The PDK used here is IHP SG13G2 with a modified .lib file: the timing, capacitance and power values were changed, while the .lef, .gds and wire RC files are unchanged. All results below are for the modified .lib, and differ from what the original PDK gives.

--- config.mk ---
export PLATFORM = ihp-sg13g2
export DESIGN_NAME = axis_gpio_ascii_ctrl
export DESIGN_NICKNAME = d
export VERILOG_FILES = /design/src/rtl/axis_gpio_ascii_ctrl.sv
export SDC_FILE = /design/constraint.sdc
export NUM_CORES = 1
export LEC_CHECK = 0
export ABC_AREA = 1
export BUFFER_PORTS_ARGS = -buffer_cell sg13g2_buf_2
export CORE_UTILIZATION = 43
export DETAILED_ROUTE_END_ITERATION = 6
export LIB_FILES = /design/modified/sg13g2_stdcell_typ_1p20V_25C.lib
export PLACE_DENSITY_LB_ADDON = 0.25
export REMOVE_ABC_BUFFERS = 1
export SETUP_SLACK_MARGIN = 0.5
export SLEW_MARGIN = 5
export SYNTH_ARGS = -nofsm -noshare
export SYNTH_HDL_FRONTEND = slang
export SYNTH_SLANG_ARGS = --single-unit
--- constraint.sdc ---
create_clock -name clk -period 3.15 [get_ports clk]
set_input_delay 0.4725 -clock clk [delete_from_list [all_inputs] [get_ports clk]]
set_output_delay 0.4725 -clock clk [all_outputs]
set_load 0.05 [all_outputs]
--- src/rtl/axis_gpio_ascii_ctrl.sv ---
// Byte-wide AXI4-Stream sniffer: captures GPIO_WIDTH ASCII '0'/'1' chars at BYTE_START and commits them to gpio_out per good frame.
// Optional rejected-frame counter on err_count when AXIS_GPIO_ERR_CNT_EN is defined.
module axis_gpio_ascii_ctrl #(
    parameter int BYTE_START = 42,
    parameter int GPIO_WIDTH = 4
) (
    input  logic                  clk,
    input  logic                  reset_n,
    input  logic [7:0]            s_axis_tdata,
    input  logic                  s_axis_tvalid,
    input  logic                  s_axis_tlast,
    output logic                  s_axis_tready,
    output logic [GPIO_WIDTH-1:0] gpio_out,
    output logic                  gpio_update,
    output logic                  frame_err,
`ifdef AXIS_GPIO_ERR_CNT_EN
    output logic [15:0]           err_count,
`endif
    output logic [1:0]            dbg_state_o
);

    typedef enum logic [1:0] {
        ST_SKIP    = 2'd0,
        ST_CAPTURE = 2'd1,
        ST_DRAIN   = 2'd2,
        ST_COMMIT  = 2'd3
    } state_t;

    localparam int              CW            = (GPIO_WIDTH > 1) ? $clog2(GPIO_WIDTH) : 1;
    localparam logic [CW-1:0]   LAST_CHAR     = CW'(GPIO_WIDTH - 1);
    localparam logic [15:0]     SKIP_LAST     = 16'(BYTE_START - 1);
    localparam bit              START_AT_ZERO = (BYTE_START == 0);

    state_t                  state_q, state_d;
    logic [15:0]             pos_q, pos_d;
    logic [GPIO_WIDTH-1:0]   shadow_q, shadow_d;
    logic                    bad_q, bad_d;
    logic [CW-1:0]           cnt_q, cnt_d;
    logic                    short_q, short_d;
    logic                    tready_q, tready_d;
    logic [GPIO_WIDTH-1:0]   gpio_q, gpio_d;
    logic                    upd_q, upd_d;
    logic                    ferr_q, ferr_d;
`ifdef AXIS_GPIO_ERR_CNT_EN
    logic [15:0]             errcnt_q, errcnt_d;
`endif

    // Handshake: a byte moves only on a cycle where s_axis_tvalid and s_axis_tready are both high;
    // tready is a register of the next state, never a function of tvalid.
    logic accept;
    logic char_bit;
    logic char_bad;
    logic capturing;

    always_comb begin
        accept    = s_axis_tvalid & tready_q;
        char_bit  = (s_axis_tdata == 8'h31);
        char_bad  = (s_axis_tdata != 8'h30) && (s_axis_tdata != 8'h31);
        capturing = (state_q == ST_CAPTURE) || ((state_q == ST_SKIP) && START_AT_ZERO);

        state_d  = state_q;
        pos_d    = pos_q;
        shadow_d = shadow_q;
        bad_d    = bad_q;
        cnt_d    = cnt_q;
        gpio_d   = gpio_q;
        upd_d    = 1'b0;
        short_d  = 1'b0;
        // A short frame seen last cycle reports its error now, matching the commit latency.
        ferr_d   = short_q;

        if (accept) begin
            if (s_axis_tlast) begin
                pos_d = 16'd0;
            end else if (pos_q != 16'hFFFF) begin
                pos_d = pos_q + 16'd1;
            end
        end

        case (state_q)
            ST_SKIP, ST_CAPTURE: begin
                if (accept) begin
                    if (capturing) begin
                        shadow_d = (shadow_q << 1) | GPIO_WIDTH'(char_bit);
                        bad_d    = bad_q | char_bad;
                        cnt_d    = cnt_q + 1'b1;
                        if (cnt_q == LAST_CHAR) begin
                            cnt_d   = '0;
                            state_d = s_axis_tlast ? ST_COMMIT : ST_DRAIN;
                        end else if (s_axis_tlast) begin
                            cnt_d   = '0;
                            bad_d   = 1'b0;
                            short_d = 1'b1;
                            state_d = ST_SKIP;
                        end else begin
                            state_d = ST_CAPTURE;
                        end
                    end else if (s_axis_tlast) begin
                        short_d = 1'b1;
                    end else if (pos_q == SKIP_LAST) begin
                        state_d = ST_CAPTURE;
                    end
                end
            end
            ST_DRAIN: begin
                if (accept && s_axis_tlast) begin
                    state_d = ST_COMMIT;
                end
            end
            ST_COMMIT: begin
                if (!bad_q) begin
                    gpio_d = shadow_q;
                    upd_d  = 1'b1;
                end else begin
                    ferr_d = 1'b1;
                end
                bad_d   = 1'b0;
                state_d = ST_SKIP;
            end
            default: begin
                state_d = ST_SKIP;
            end
        endcase

        tready_d = (state_d != ST_COMMIT);
    end

`ifdef AXIS_GPIO_ERR_CNT_EN
    always_comb begin
        errcnt_d = errcnt_q;
        if (ferr_d && (errcnt_q != 16'hFFFF)) begin
            errcnt_d = errcnt_q + 16'd1;
        end
    end
`endif

    always_ff @(posedge clk) begin
        if (!reset_n) begin
            state_q  <= ST_SKIP;
            pos_q    <= 16'd0;
            shadow_q <= '0;
            bad_q    <= 1'b0;
            cnt_q    <= '0;
            short_q  <= 1'b0;
            tready_q <= 1'b0;
            gpio_q   <= '0;
            upd_q    <= 1'b0;
            ferr_q   <= 1'b0;
`ifdef AXIS_GPIO_ERR_CNT_EN
            errcnt_q <= 16'd0;
`endif
        end else begin
            state_q  <= state_d;
            pos_q    <= pos_d;
            shadow_q <= shadow_d;
            bad_q    <= bad_d;
            cnt_q    <= cnt_d;
            short_q  <= short_d;
            tready_q <= tready_d;
            gpio_q   <= gpio_d;
            upd_q    <= upd_d;
            ferr_q   <= ferr_d;
`ifdef AXIS_GPIO_ERR_CNT_EN
            errcnt_q <= errcnt_d;
`endif
        end
    end

    assign s_axis_tready = tready_q;
    assign gpio_out      = gpio_q;
    assign gpio_update   = upd_q;
    assign frame_err     = ferr_q;
    assign dbg_state_o   = state_q;
`ifdef AXIS_GPIO_ERR_CNT_EN
    assign err_count     = errcnt_q;
`endif

endmodule

--- ihp-sg13g2_excerpts/config.mk ---
# From ihp-sg13g2/config.mk (excerpt)
# A value set with ?= is a default, which the design's own settings replace.
export DONT_USE_CELLS += \
sg13g2_lgcp_1 \
sg13g2_sighold \
sg13g2_slgcp_1 \
sg13g2_dfrbp_2
export IO_PLACER_V ?= Metal2
export IO_PLACER_H ?= Metal3
export MIN_ROUTING_LAYER    ?= Metal2
export MAX_ROUTING_LAYER    ?= Metal5
--- ihp-sg13g2_excerpts/tech.lef ---
# From ihp-sg13g2/lef/sg13g2_tech.lef (excerpt)
LAYER Metal1
  TYPE ROUTING ;
  DIRECTION HORIZONTAL ;
  PITCH 0.42 ;
  WIDTH 0.16 ;
END Metal1
LAYER Metal2
  TYPE ROUTING ;
  DIRECTION VERTICAL ;
  PITCH 0.48 ;
  WIDTH 0.20 ;
END Metal2
LAYER Metal3
  TYPE ROUTING ;
  DIRECTION HORIZONTAL ;
  PITCH 0.42 ;
  WIDTH 0.20 ;
END Metal3
LAYER Metal4
  TYPE ROUTING ;
  DIRECTION VERTICAL ;
  PITCH 0.48 ;
  WIDTH 0.20 ;
END Metal4
LAYER Metal5
  TYPE ROUTING ;
  DIRECTION HORIZONTAL ;
  PITCH 0.42 ;
  WIDTH 0.20 ;
END Metal5
# From ihp-sg13g2/lef/sg13g2_stdcell.lef (excerpt)
SITE CoreSite
  CLASS CORE ;
  SIZE 0.48 BY 3.78 ;
END CoreSite
--- ihp-sg13g2_excerpts/setRC.tcl ---
# From ihp-sg13g2/setRC.tcl (excerpt)
# kohm/um and pF/um, for estimates until the routed wires are extracted.
set_layer_rc -layer Metal2 -resistance 2.53519E-03 -capacitance 1.69121E-04
set_layer_rc -layer Metal3 -resistance 1.54329E-03 -capacitance 1.82832E-04
set_layer_rc -layer Metal4 -resistance 6.31424E-04 -capacitance 1.66454E-04
set_layer_rc -layer Metal5 -resistance 6.84051E-04 -capacitance 8.57431E-05
set_wire_rc -signal -resistance 2.07259E-03 -capacitance 1.73072E-04
set_wire_rc -clock -resistance 2.48603E-03 -capacitance 1.44812E-04
--- ihp-sg13g2_excerpts/modified/cells.lib ---
/* modified .lib (not the original values) */
/* An excerpt, not the whole library; the values are the modified ones that the flow read. It holds,
   for a selection of cell families, the type with the most instances after synthesis. Some cells of
   the worst setup path after synthesis are included. Delay tables are given for some arcs of that
   path, cut to the rows and columns near its slews and loads. The other tables are samples, cut to
   their first index points. Everything else is left out. */
/* /design/modified/sg13g2_stdcell_typ_1p20V_25C.lib (modified) */
library (sg13g2_stdcell_typ_1p20V_25C) {
  delay_model : table_lookup;
  capacitive_load_unit (1,pf);
  leakage_power_unit : "1pW";
  time_unit : "1ns";
  voltage_unit : "1V";
  nom_voltage : 1.2;
  power_lut_template (POWER_7x7ds1) {
    variable_1 : input_transition_time;
    variable_2 : total_output_net_capacitance;
  }
  lu_table_template (TIMING_DELAY_7x7ds1) {
    variable_1 : input_net_transition;
    variable_2 : total_output_net_capacitance;
  }
  power_lut_template (passive_POWER_7x1ds1) {
    variable_1 : input_transition_time;
  }
  cell (sg13g2_a21oi_1) {
    area : 9.072;
    cell_leakage_power : 98.4502;
    pin (Y) {
      direction : "output";
      function : "!((A1*A2)+B1)";
      timing () {
        related_pin : "A1";
        timing_sense : negative_unate;
        timing_type : combinational;
        cell_rise (TIMING_DELAY_7x7ds1) {
          index_1 ("0.0186, 0.0966");
          index_2 ("0.001, 0.0234, 0.039");
          values ( \
            "0.0544158, 0.207295, 0.311734", \
            "0.0842714, 0.244948, 0.349878" \
          );
        }
      }
    }
    pin (A1) {
      direction : "input";
      capacitance : 0.00349615;
    }
    pin (A2) {
      direction : "input";
      capacitance : 0.00353741;
    }
    pin (B1) {
      direction : "input";
      capacitance : 0.00333882;
    }
  }
  cell (sg13g2_and2_1) {
    area : 9.072;
    cell_leakage_power : 213.296;
    pin (X) {
      direction : "output";
      function : "(A*B)";
      timing () {
        related_pin : "A";
        timing_sense : positive_unate;
        timing_type : combinational;
        cell_rise (TIMING_DELAY_7x7ds1) {
          index_1 ("0.0186, 0.0966, 0.174");
          index_2 ("0.001, 0.0234, 0.039");
          values ( \
            "0.0769051, 0.156695, 0.207391", \
            "0.114245, 0.195164, 0.245772", \
            "0.138749, 0.220626, 0.271496" \
          );
        }
      }
    }
    pin (A) {
      direction : "input";
      capacitance : 0.00239001;
    }
    pin (B) {
      direction : "input";
      capacitance : 0.00238395;
    }
  }
  cell (sg13g2_buf_1) {
    area : 7.2576;
    cell_leakage_power : 178.714;
    pin (X) {
      direction : "output";
      function : "A";
    }
    pin (A) {
      direction : "input";
      capacitance : 0.00235393;
    }
  }
  cell (sg13g2_buf_4) {
    area : 14.5152;
    pin (X) {
      direction : "output";
      function : "A";
      timing () {
        related_pin : "A";
        timing_sense : positive_unate;
        timing_type : combinational;
        cell_fall (TIMING_DELAY_7x7ds1) {
          index_1 ("0.174, 0.3294");
          index_2 ("0.001, 0.0936");
          values ( \
            "0.143204, 0.220594", \
            "0.183591, 0.266552" \
          );
        }
      }
    }
    pin (A) {
      direction : "input";
      capacitance : 0.00385024;
    }
  }
  cell (sg13g2_dfrbpq_1) {
    area : 48.9888;
    cell_leakage_power : 658.566;
    pin (Q) {
      direction : "output";
      function : "IQ";
      timing () {
        related_pin : "CLK";
        timing_sense : non_unate;
        timing_type : rising_edge;
        cell_rise (TIMING_DELAY_7x7ds1) {
          index_1 ("0.0186, 0.0966");
          index_2 ("0.001, 0.0234");
          values ( \
            "0.236031, 0.33455", \
            "0.292763, 0.39215" \
          );
        }
      }
    }
    pin (CLK) {
      direction : "input";
      capacitance : 0.00288047;
      internal_power () {
        rise_power (passive_POWER_7x1ds1) {
          index_1 ("0.0186, 0.0966");
          values ( \
            "0.0115991, 0.0111935" \
          );
        }
      }
    }
    pin (D) {
      direction : "input";
      capacitance : 0.0014764;
    }
    pin (RESET_B) {
      direction : "input";
      capacitance : 0.00529013;
    }
    ff (IQ,IQN) {
      clear : "RESET_B'";
      clocked_on : "CLK";
      next_state : "D";
    }
  }
  cell (sg13g2_inv_1) {
    area : 5.4432;
    cell_leakage_power : 57.3329;
    pin (Y) {
      direction : "output";
      function : "!(A)";
      timing () {
        related_pin : "A";
        timing_sense : negative_unate;
        timing_type : combinational;
        cell_rise (TIMING_DELAY_7x7ds1) {
          index_1 ("0.0186, 0.0966, 0.174");
          index_2 ("0.001, 0.0234");
          values ( \
            "0.0255002, 0.105272", \
            "0.0493934, 0.15795", \
            "0.0613295, 0.199677" \
          );
        }
      }
    }
    pin (A) {
      direction : "input";
      capacitance : 0.00321154;
    }
  }
  cell (sg13g2_nand2_1) {
    area : 7.2576;
    cell_leakage_power : 85.3079;
    pin (Y) {
      direction : "output";
      function : "!(A*B)";
      timing () {
        related_pin : "A";
        timing_sense : negative_unate;
        timing_type : combinational;
        cell_fall (TIMING_DELAY_7x7ds1) {
          index_1 ("0.0186, 0.0966, 0.174");
          index_2 ("0.001, 0.0234");
          values ( \
            "0.0313553, 0.129108", \
            "0.0550484, 0.172223", \
            "0.0684036, 0.209246" \
          );
        }
      }
      timing () {
        related_pin : "B";
        timing_sense : negative_unate;
        timing_type : combinational;
        cell_rise (TIMING_DELAY_7x7ds1) {
          index_1 ("0.0186, 0.0966, 0.174");
          index_2 ("0.001, 0.0234");
          values ( \
            "0.0275383, 0.0938465", \
            "0.0543261, 0.138812", \
            "0.0685754, 0.174824" \
          );
        }
      }
      internal_power () {
        related_pin : "B";
        rise_power (POWER_7x7ds1) {
          index_1 ("0.0186, 0.0966");
          index_2 ("0.001, 0.0234");
          values ( \
            "0.00249359, 0.0026822", \
            "0.00229858, 0.00250818" \
          );
        }
      }
    }
    pin (A) {
      direction : "input";
      capacitance : 0.00277049;
    }
    pin (B) {
      direction : "input";
      capacitance : 0.002859;
    }
  }
  cell (sg13g2_nand2_2) {
    area : 10.8864;
    pin (Y) {
      direction : "output";
      function : "!(A*B)";
      timing () {
        related_pin : "B";
        timing_sense : negative_unate;
        timing_type : combinational;
        cell_fall (TIMING_DELAY_7x7ds1) {
          index_1 ("0.0966, 0.174");
          index_2 ("0.001, 0.0468, 0.078");
          values ( \
            "0.0596497, 0.176959, 0.246855", \
            "0.0735554, 0.209771, 0.282834" \
          );
        }
      }
    }
    pin (A) {
      direction : "input";
      capacitance : 0.00536796;
    }
    pin (B) {
      direction : "input";
      capacitance : 0.0054846;
    }
  }
  cell (sg13g2_nand4_1) {
    area : 10.8864;
    pin (Y) {
      direction : "output";
      function : "!(A*B*C*D)";
      timing () {
        related_pin : "A";
        timing_sense : negative_unate;
        timing_type : combinational;
        cell_fall (TIMING_DELAY_7x7ds1) {
          index_1 ("0.0186, 0.0966");
          index_2 ("0.001, 0.0234, 0.039");
          values ( \
            "0.0594279, 0.245658, 0.373064", \
            "0.0866152, 0.280281, 0.408164" \
          );
        }
      }
    }
    pin (A) {
      direction : "input";
      capacitance : 0.00275619;
    }
    pin (B) {
      direction : "input";
      capacitance : 0.00288993;
    }
    pin (C) {
      direction : "input";
      capacitance : 0.00290791;
    }
    pin (D) {
      direction : "input";
      capacitance : 0.00287937;
    }
  }
  cell (sg13g2_nor2_1) {
    area : 7.2576;
    cell_leakage_power : 63.0219;
    pin (Y) {
      direction : "output";
      function : "!(A+B)";
      internal_power () {
        related_pin : "B";
        rise_power (POWER_7x7ds1) {
          index_1 ("0.0186, 0.0966");
          index_2 ("0.001, 0.0234");
          values ( \
            "0.00227585, 0.00270153", \
            "0.00219086, 0.00244346" \
          );
        }
      }
    }
    pin (A) {
      direction : "input";
      capacitance : 0.00240214;
    }
    pin (B) {
      direction : "input";
      capacitance : 0.00230606;
    }
  }
  cell (sg13g2_nor2_2) {
    area : 10.8864;
    pin (Y) {
      direction : "output";
      function : "!(A+B)";
      timing () {
        related_pin : "B";
        timing_sense : negative_unate;
        timing_type : combinational;
        cell_rise (TIMING_DELAY_7x7ds1) {
          index_1 ("0.0186, 0.0966, 0.174");
          index_2 ("0.001, 0.0234");
          values ( \
            "0.0366519, 0.117194", \
            "0.0608702, 0.157226", \
            "0.0733323, 0.190703" \
          );
        }
      }
    }
    pin (A) {
      direction : "input";
      capacitance : 0.00458462;
    }
    pin (B) {
      direction : "input";
      capacitance : 0.00442741;
    }
  }
  cell (sg13g2_o21ai_1) {
    area : 9.072;
    cell_leakage_power : 134.238;
    pin (Y) {
      direction : "output";
      function : "!((A1+A2)*B1)";
      timing () {
        related_pin : "A1";
        timing_sense : negative_unate;
        timing_type : combinational;
        cell_rise (TIMING_DELAY_7x7ds1) {
          index_1 ("0.0186, 0.0966, 0.174");
          index_2 ("0.001, 0.0234, 0.039");
          values ( \
            "0.0895676, 0.29966, 0.443519", \
            "0.127767, 0.343083, 0.48732", \
            "0.152605, 0.380245, 0.525011" \
          );
        }
      }
    }
    pin (A1) {
      direction : "input";
      capacitance : 0.00414701;
    }
    pin (A2) {
      direction : "input";
      capacitance : 0.00410894;
    }
    pin (B1) {
      direction : "input";
      capacitance : 0.00394784;
    }
  }
  cell (sg13g2_or3_1) {
    area : 12.7008;
    cell_leakage_power : 102.415;
    pin (X) {
      direction : "output";
      function : "(A+B+C)";
      timing () {
        related_pin : "A";
        timing_sense : positive_unate;
        timing_type : combinational;
        cell_rise (TIMING_DELAY_7x7ds1) {
          index_1 ("0.0186, 0.0966, 0.174");
          index_2 ("0.001, 0.0234");
          values ( \
            "0.0684298, 0.140129", \
            "0.111769, 0.183886", \
            "0.141233, 0.214508" \
          );
        }
      }
    }
    pin (A) {
      direction : "input";
      capacitance : 0.00282771;
    }
    pin (B) {
      direction : "input";
      capacitance : 0.00275512;
    }
    pin (C) {
      direction : "input";
      capacitance : 0.00261936;
    }
  }
  cell (sg13g2_tiehi) {
    area : 7.2576;
    cell_leakage_power : 52.8402;
    pin (L_HI) {
      direction : "output";
      function : "1";
    }
  }
}
# results with the modified .lib
Cells and area after synthesis, for the excerpt's cell types
Cells by type
  dfrbpq_1: count 33, total area 1616.6 µm²
  nand2_1: count 30, total area 217.7 µm²
  nor2_1: count 24, total area 174.2 µm²
  inv_1: count 24, total area 130.6 µm²
  nor2_2: count 22, total area 239.5 µm²
  a21oi_1: count 14, total area 127.0 µm²
  o21ai_1: count 12, total area 108.9 µm²
  nand2_2: count 10, total area 108.9 µm²
  nand4_1: count 8, total area 87.1 µm²
  buf_1: count 3, total area 21.8 µm²
  and2_1: count 2, total area 18.1 µm²
  buf_4: count 1, total area 14.5 µm²
  or3_1: count 1, total area 12.7 µm²
  tiehi: count 1, total area 7.3 µm²
  other types (11): count 50, total area 489.9 µm²
  total: count 235, total area 3374.8 µm²

Worst setup path after synthesis, arc by arc
Ideal clock, no wire load.
Start of the path
  kind: register to register
  clock arrival at the launching flip-flop: 0.0000 ns
Arcs
  dfrbpq_1: pins CLK to Q, transitions rise to rise, input slew 0.0000 ns, load capacitance 0.0148 pF, cell delay 0.2832 ns
  nand2_2: pins B to Y, transitions rise to fall, input slew 0.1060 ns, load capacitance 0.0140 pF, cell delay 0.0954 ns
  nor2_2: pins B to Y, transitions fall to rise, input slew 0.0640 ns, load capacitance 0.0061 pF, cell delay 0.0710 ns
  nand4_1: pins A to Y, transitions rise to fall, input slew 0.0602 ns, load capacitance 0.0098 pF, cell delay 0.1489 ns
  nor2_2: pins B to Y, transitions fall to rise, input slew 0.1556 ns, load capacitance 0.0071 pF, cell delay 0.1011 ns
  nand4_1: pins A to Y, transitions rise to fall, input slew 0.0831 ns, load capacitance 0.0098 pF, cell delay 0.1578 ns
  nor2_2: pins B to Y, transitions fall to rise, input slew 0.1572 ns, load capacitance 0.0028 pF, cell delay 0.0796 ns
  nand4_1: pins A to Y, transitions rise to fall, input slew 0.0638 ns, load capacitance 0.0172 pF, cell delay 0.2126 ns
  buf_4: pins A to X, transitions fall to fall, input slew 0.2302 ns, load capacitance 0.0281 pF, cell delay 0.1810 ns
  nand2_1: pins B to Y, transitions fall to rise, input slew 0.0508 ns, load capacitance 0.0028 pF, cell delay 0.0445 ns
  nand2_1: pins A to Y, transitions rise to fall, input slew 0.0327 ns, load capacitance 0.0043 pF, cell delay 0.0506 ns
  nor2_2: pins B to Y, transitions fall to rise, input slew 0.0411 ns, load capacitance 0.0015 pF, cell delay 0.0454 ns
End of the path
  arrival: 1.4711 ns
  data required time: 2.9679 ns
  setup slack: 1.4968 ns

# results with the modified .lib
==> metrics <==
result of the run complete, no violations; number of maximum-capacitance violations 0; number of global-route vias before repair 1600; pwr dens 219 nW/um2; buffer levels on the longest clock path 2; first drt pass iteration count 4; instance area at placement 3780 um2; starting density of the core 0.440; number of synthesized register bits 33; fill cell total of the finished layout 462; number of nets at the end of the flow 313; count of distinct cell types in the synthesized netlist 25; Clk Tree Root Cell buf_4; Leak 235 nW; number of standard cells after synthesis 235; drt wl/cell 16.9 um; net switching power 0.147 mW; data required time of the critical path 3.24 ns; critical path class reg2reg; antenna-violating nets left 0; Seq. cell area 1620 um2; GR Overflow Total 0; Cell Count, Final, Fillers Out 306; leading cell types by total area after synthesis dfrbpq_1 (48%), nor2_2 (7.1%), nand2_1 (6.5%); CTS tree done; final slew viol count 0; overall die height 124 um; Post-Route WL 5.18 mm; total chip power 0.865 mW; total area of multi-input combinational cells 1520 um2; overall routing resource usage 0.0515; number of tapcells 0; proportion of layout cells with a drive suffix above 1 0.216; initial drt markers 130; Place WS 0.973 ns; clock network power share 0.233; Int Pwr 0.718 mW; achievable frequency 449 MHz; routed via count divided by cell count 5.05; clock sinks 33; Max-Slew Margin vs Limit 0.843; setup TNS after final layout 0 ns; max-fanout violation count 0; standard cell with the maximum stage delay on the critical path nand4_1; post-cts hold buffer count 0; DPL Wire Length 3.95 mm; DRC violation count after routing 0; worst hold-check path type reg2reg; die outline area 15300 um2; Tightest Pin Transition 0.393 ns; htree depth 3; share of the synthesized area in the top cell type 0.479; number of setup violations in the final report 0; utilization after layout 0.515; total number of vias 1545; initial antenna violation count 0; portion of the post-synthesis area used by sequential elements 0.479; placeable core region 7680 um2; Inserted Diodes 0; post-synthesis cell type with the largest combined area dfrbpq_1; fin area 3950 um2; die width 124 um; sort of element at the end of the critical path register; Yosys warnings 1; Final Hold Viols 0; CP startpoint kind register; area growth from synthesis to final layout 17.1%; clock latency reported for the late side of the worst-skew pair 0.26 ns; area of the mapped netlist 3370 um2; critical path data arrival time 2.32 ns; routability-driven placement congestion ratio 0.453; count of placed standard cells including taps 290; global-route wire length before repair 8.95 mm; setup repair after global routing missed its margin no; post-CTS repair timing setup buffer count 0; share of the clock period used by the worst path 0.707; number of buffers inserted during clock tree synthesis 9; switching part of the total 0.170; Critical Path, Cell by Cell nand2_2, nor2_2, nand4_1, nor2_2, nand4_1, nor2_2, nand4_1, nand2_2, inv_4, buf_1, nor2_2, nor2_2; Fin Hold WS 0.408 ns; count of input and output buffers 20; # rows 23; clock tree skew after final layout 0.00665 ns; Post-CTS Resized 0; sequential share of power 0.705; peak fanout along the critical path 8; maximum number of pins on one net before global-route repair 9; most common cell type on the critical path nor2_2; Mean Syn Cell Area 14.4 um2; Final Critical Period 2.23 ns; maximum vdd drop 1.52 mV; number of ports placed on the die boundary 21; Worst path max stage delay 0.35 ns; final setup slack of the worst path 0.924 ns; clock-pin slew on the worst setup and hold paths 0.05 ns; relative contribution of combinational cells to total power 0.062
-- layout make-up --
class | instances | share of cell area
Clock buffer | 9 | 0.0331
Sequential cell | 33 | 0.409
Timing Repair Buffer | 30 | 0.0643
Multi-Input combinational cell | 168 | 0.386
Inverter | 26 | 0.0376
Tie cell | 33 | 0.0606
Clock inverter | 7 | 0.00964
-- cells by family (layout without fill, tap and decap cells) --
| logic type | count (synthesis) | count (layout) | share of synthesized area |
|---|---|---|---|
| buffers and inverters | 33 | 72 | 0.0672 |
| AND/OR/NAND/NOR | 142 | 142 | 0.382 |
| flip-flops | 33 | 33 | 0.479 |
| AO/OA/AOI/OAI | 26 | 26 | 0.0699 |
| other | 1 | 33 | 0.00215 |
-- worst paths after layout --
kind	start	end	slack (ns)	cells past startpoint
min reg2reg	short_q	frame_err	0.41	2
min	short_q	frame_err	0.41	2
max	pos_q[1]	pos_q[4]	0.92	12
max reg2reg	pos_q[1]	pos_q[4]	0.92	12
-- Yosys cell counts --
| library cell | count |
|---|---|
| inv_4 | 1 |
| nand2b_1 | 5 |
| nand4_1 | 8 |
| buf_1 | 3 |
| dfrbpq_1 | 33 |
| nor2_1 | 24 |
| buf_2 | 2 |
| nand2_2 | 10 |
| nor2b_2 | 2 |
| nor2b_1 | 2 |
| o21ai_1 | 12 |
| nand3_1 | 22 |
| or3_1 | 1 |
| buf_4 | 1 |
| nand2_1 | 30 |
| and2_1 | 2 |
| nor3_2 | 1 |
| inv_1 | 24 |
| a21oi_1 | 14 |
| nor2_2 | 22 |
| tiehi | 1 |
| nor4_1 | 4 |
| buf_8 | 1 |
| nor3_1 | 9 |
| inv_2 | 1 |
-- state kept, by name (all words and copies together) (netlist names) --
register,cells
frame_err,1
gpio_update,1
bad_q,1
pos_q,16
shadow_q,4
cnt_q,2
dbg_state_o,2
s_axis_tready,1
gpio_out,4
short_q,1
-- power groups by stage --
stage	logic [mW]	clock network [mW]	registers (mW)
after floorplan	0.0364	0	0.618
after global placement	0.0529	0	0.618
after detailed placement	0.0530	0	0.618
after CTS	0.0533	0.211	0.610
after global routing	0.0616	0.228	0.610
final	0.0537	0.201	0.610
-- worst max-delay path, delay by kind of cell, from the launching register on --
| kind | cells | cell delay [ns] |
|---|---|---|
| AND/OR/NAND/NOR | 10 | 1.45 |
| flip-flops | 1 | 0.34 |
| buffers and inverters | 2 | 0.26 |
-- layout by cell type (no fill, tap or decap) --
cell       n
inv_4      1
tiehi     33
a21oi_1   14
inv_2      1
and2_1     2
nor2b_1    2
nand2_2   10
nor3_2     1
or3_1      1
buf_2     20
nand2_1   30
o21ai_1   12
nor3_1     9
nor2_2    22
nand3_1   22
dfrbpq_1  33
nand2b_1   5
nor2_1    24
nor2b_2    2
buf_4      9
buf_1     10
nand4_1    8
inv_1     31
nor4_1     4
-- routing by layer --
metal,track usage,vias up,wire length [um]
Metal5,0,-,0
Metal4,0,0,99
Metal3,0.0803,12,2200
Metal2,0.133,637,2870
Metal1,-,896,-
(Power assumes the default switching activity.)
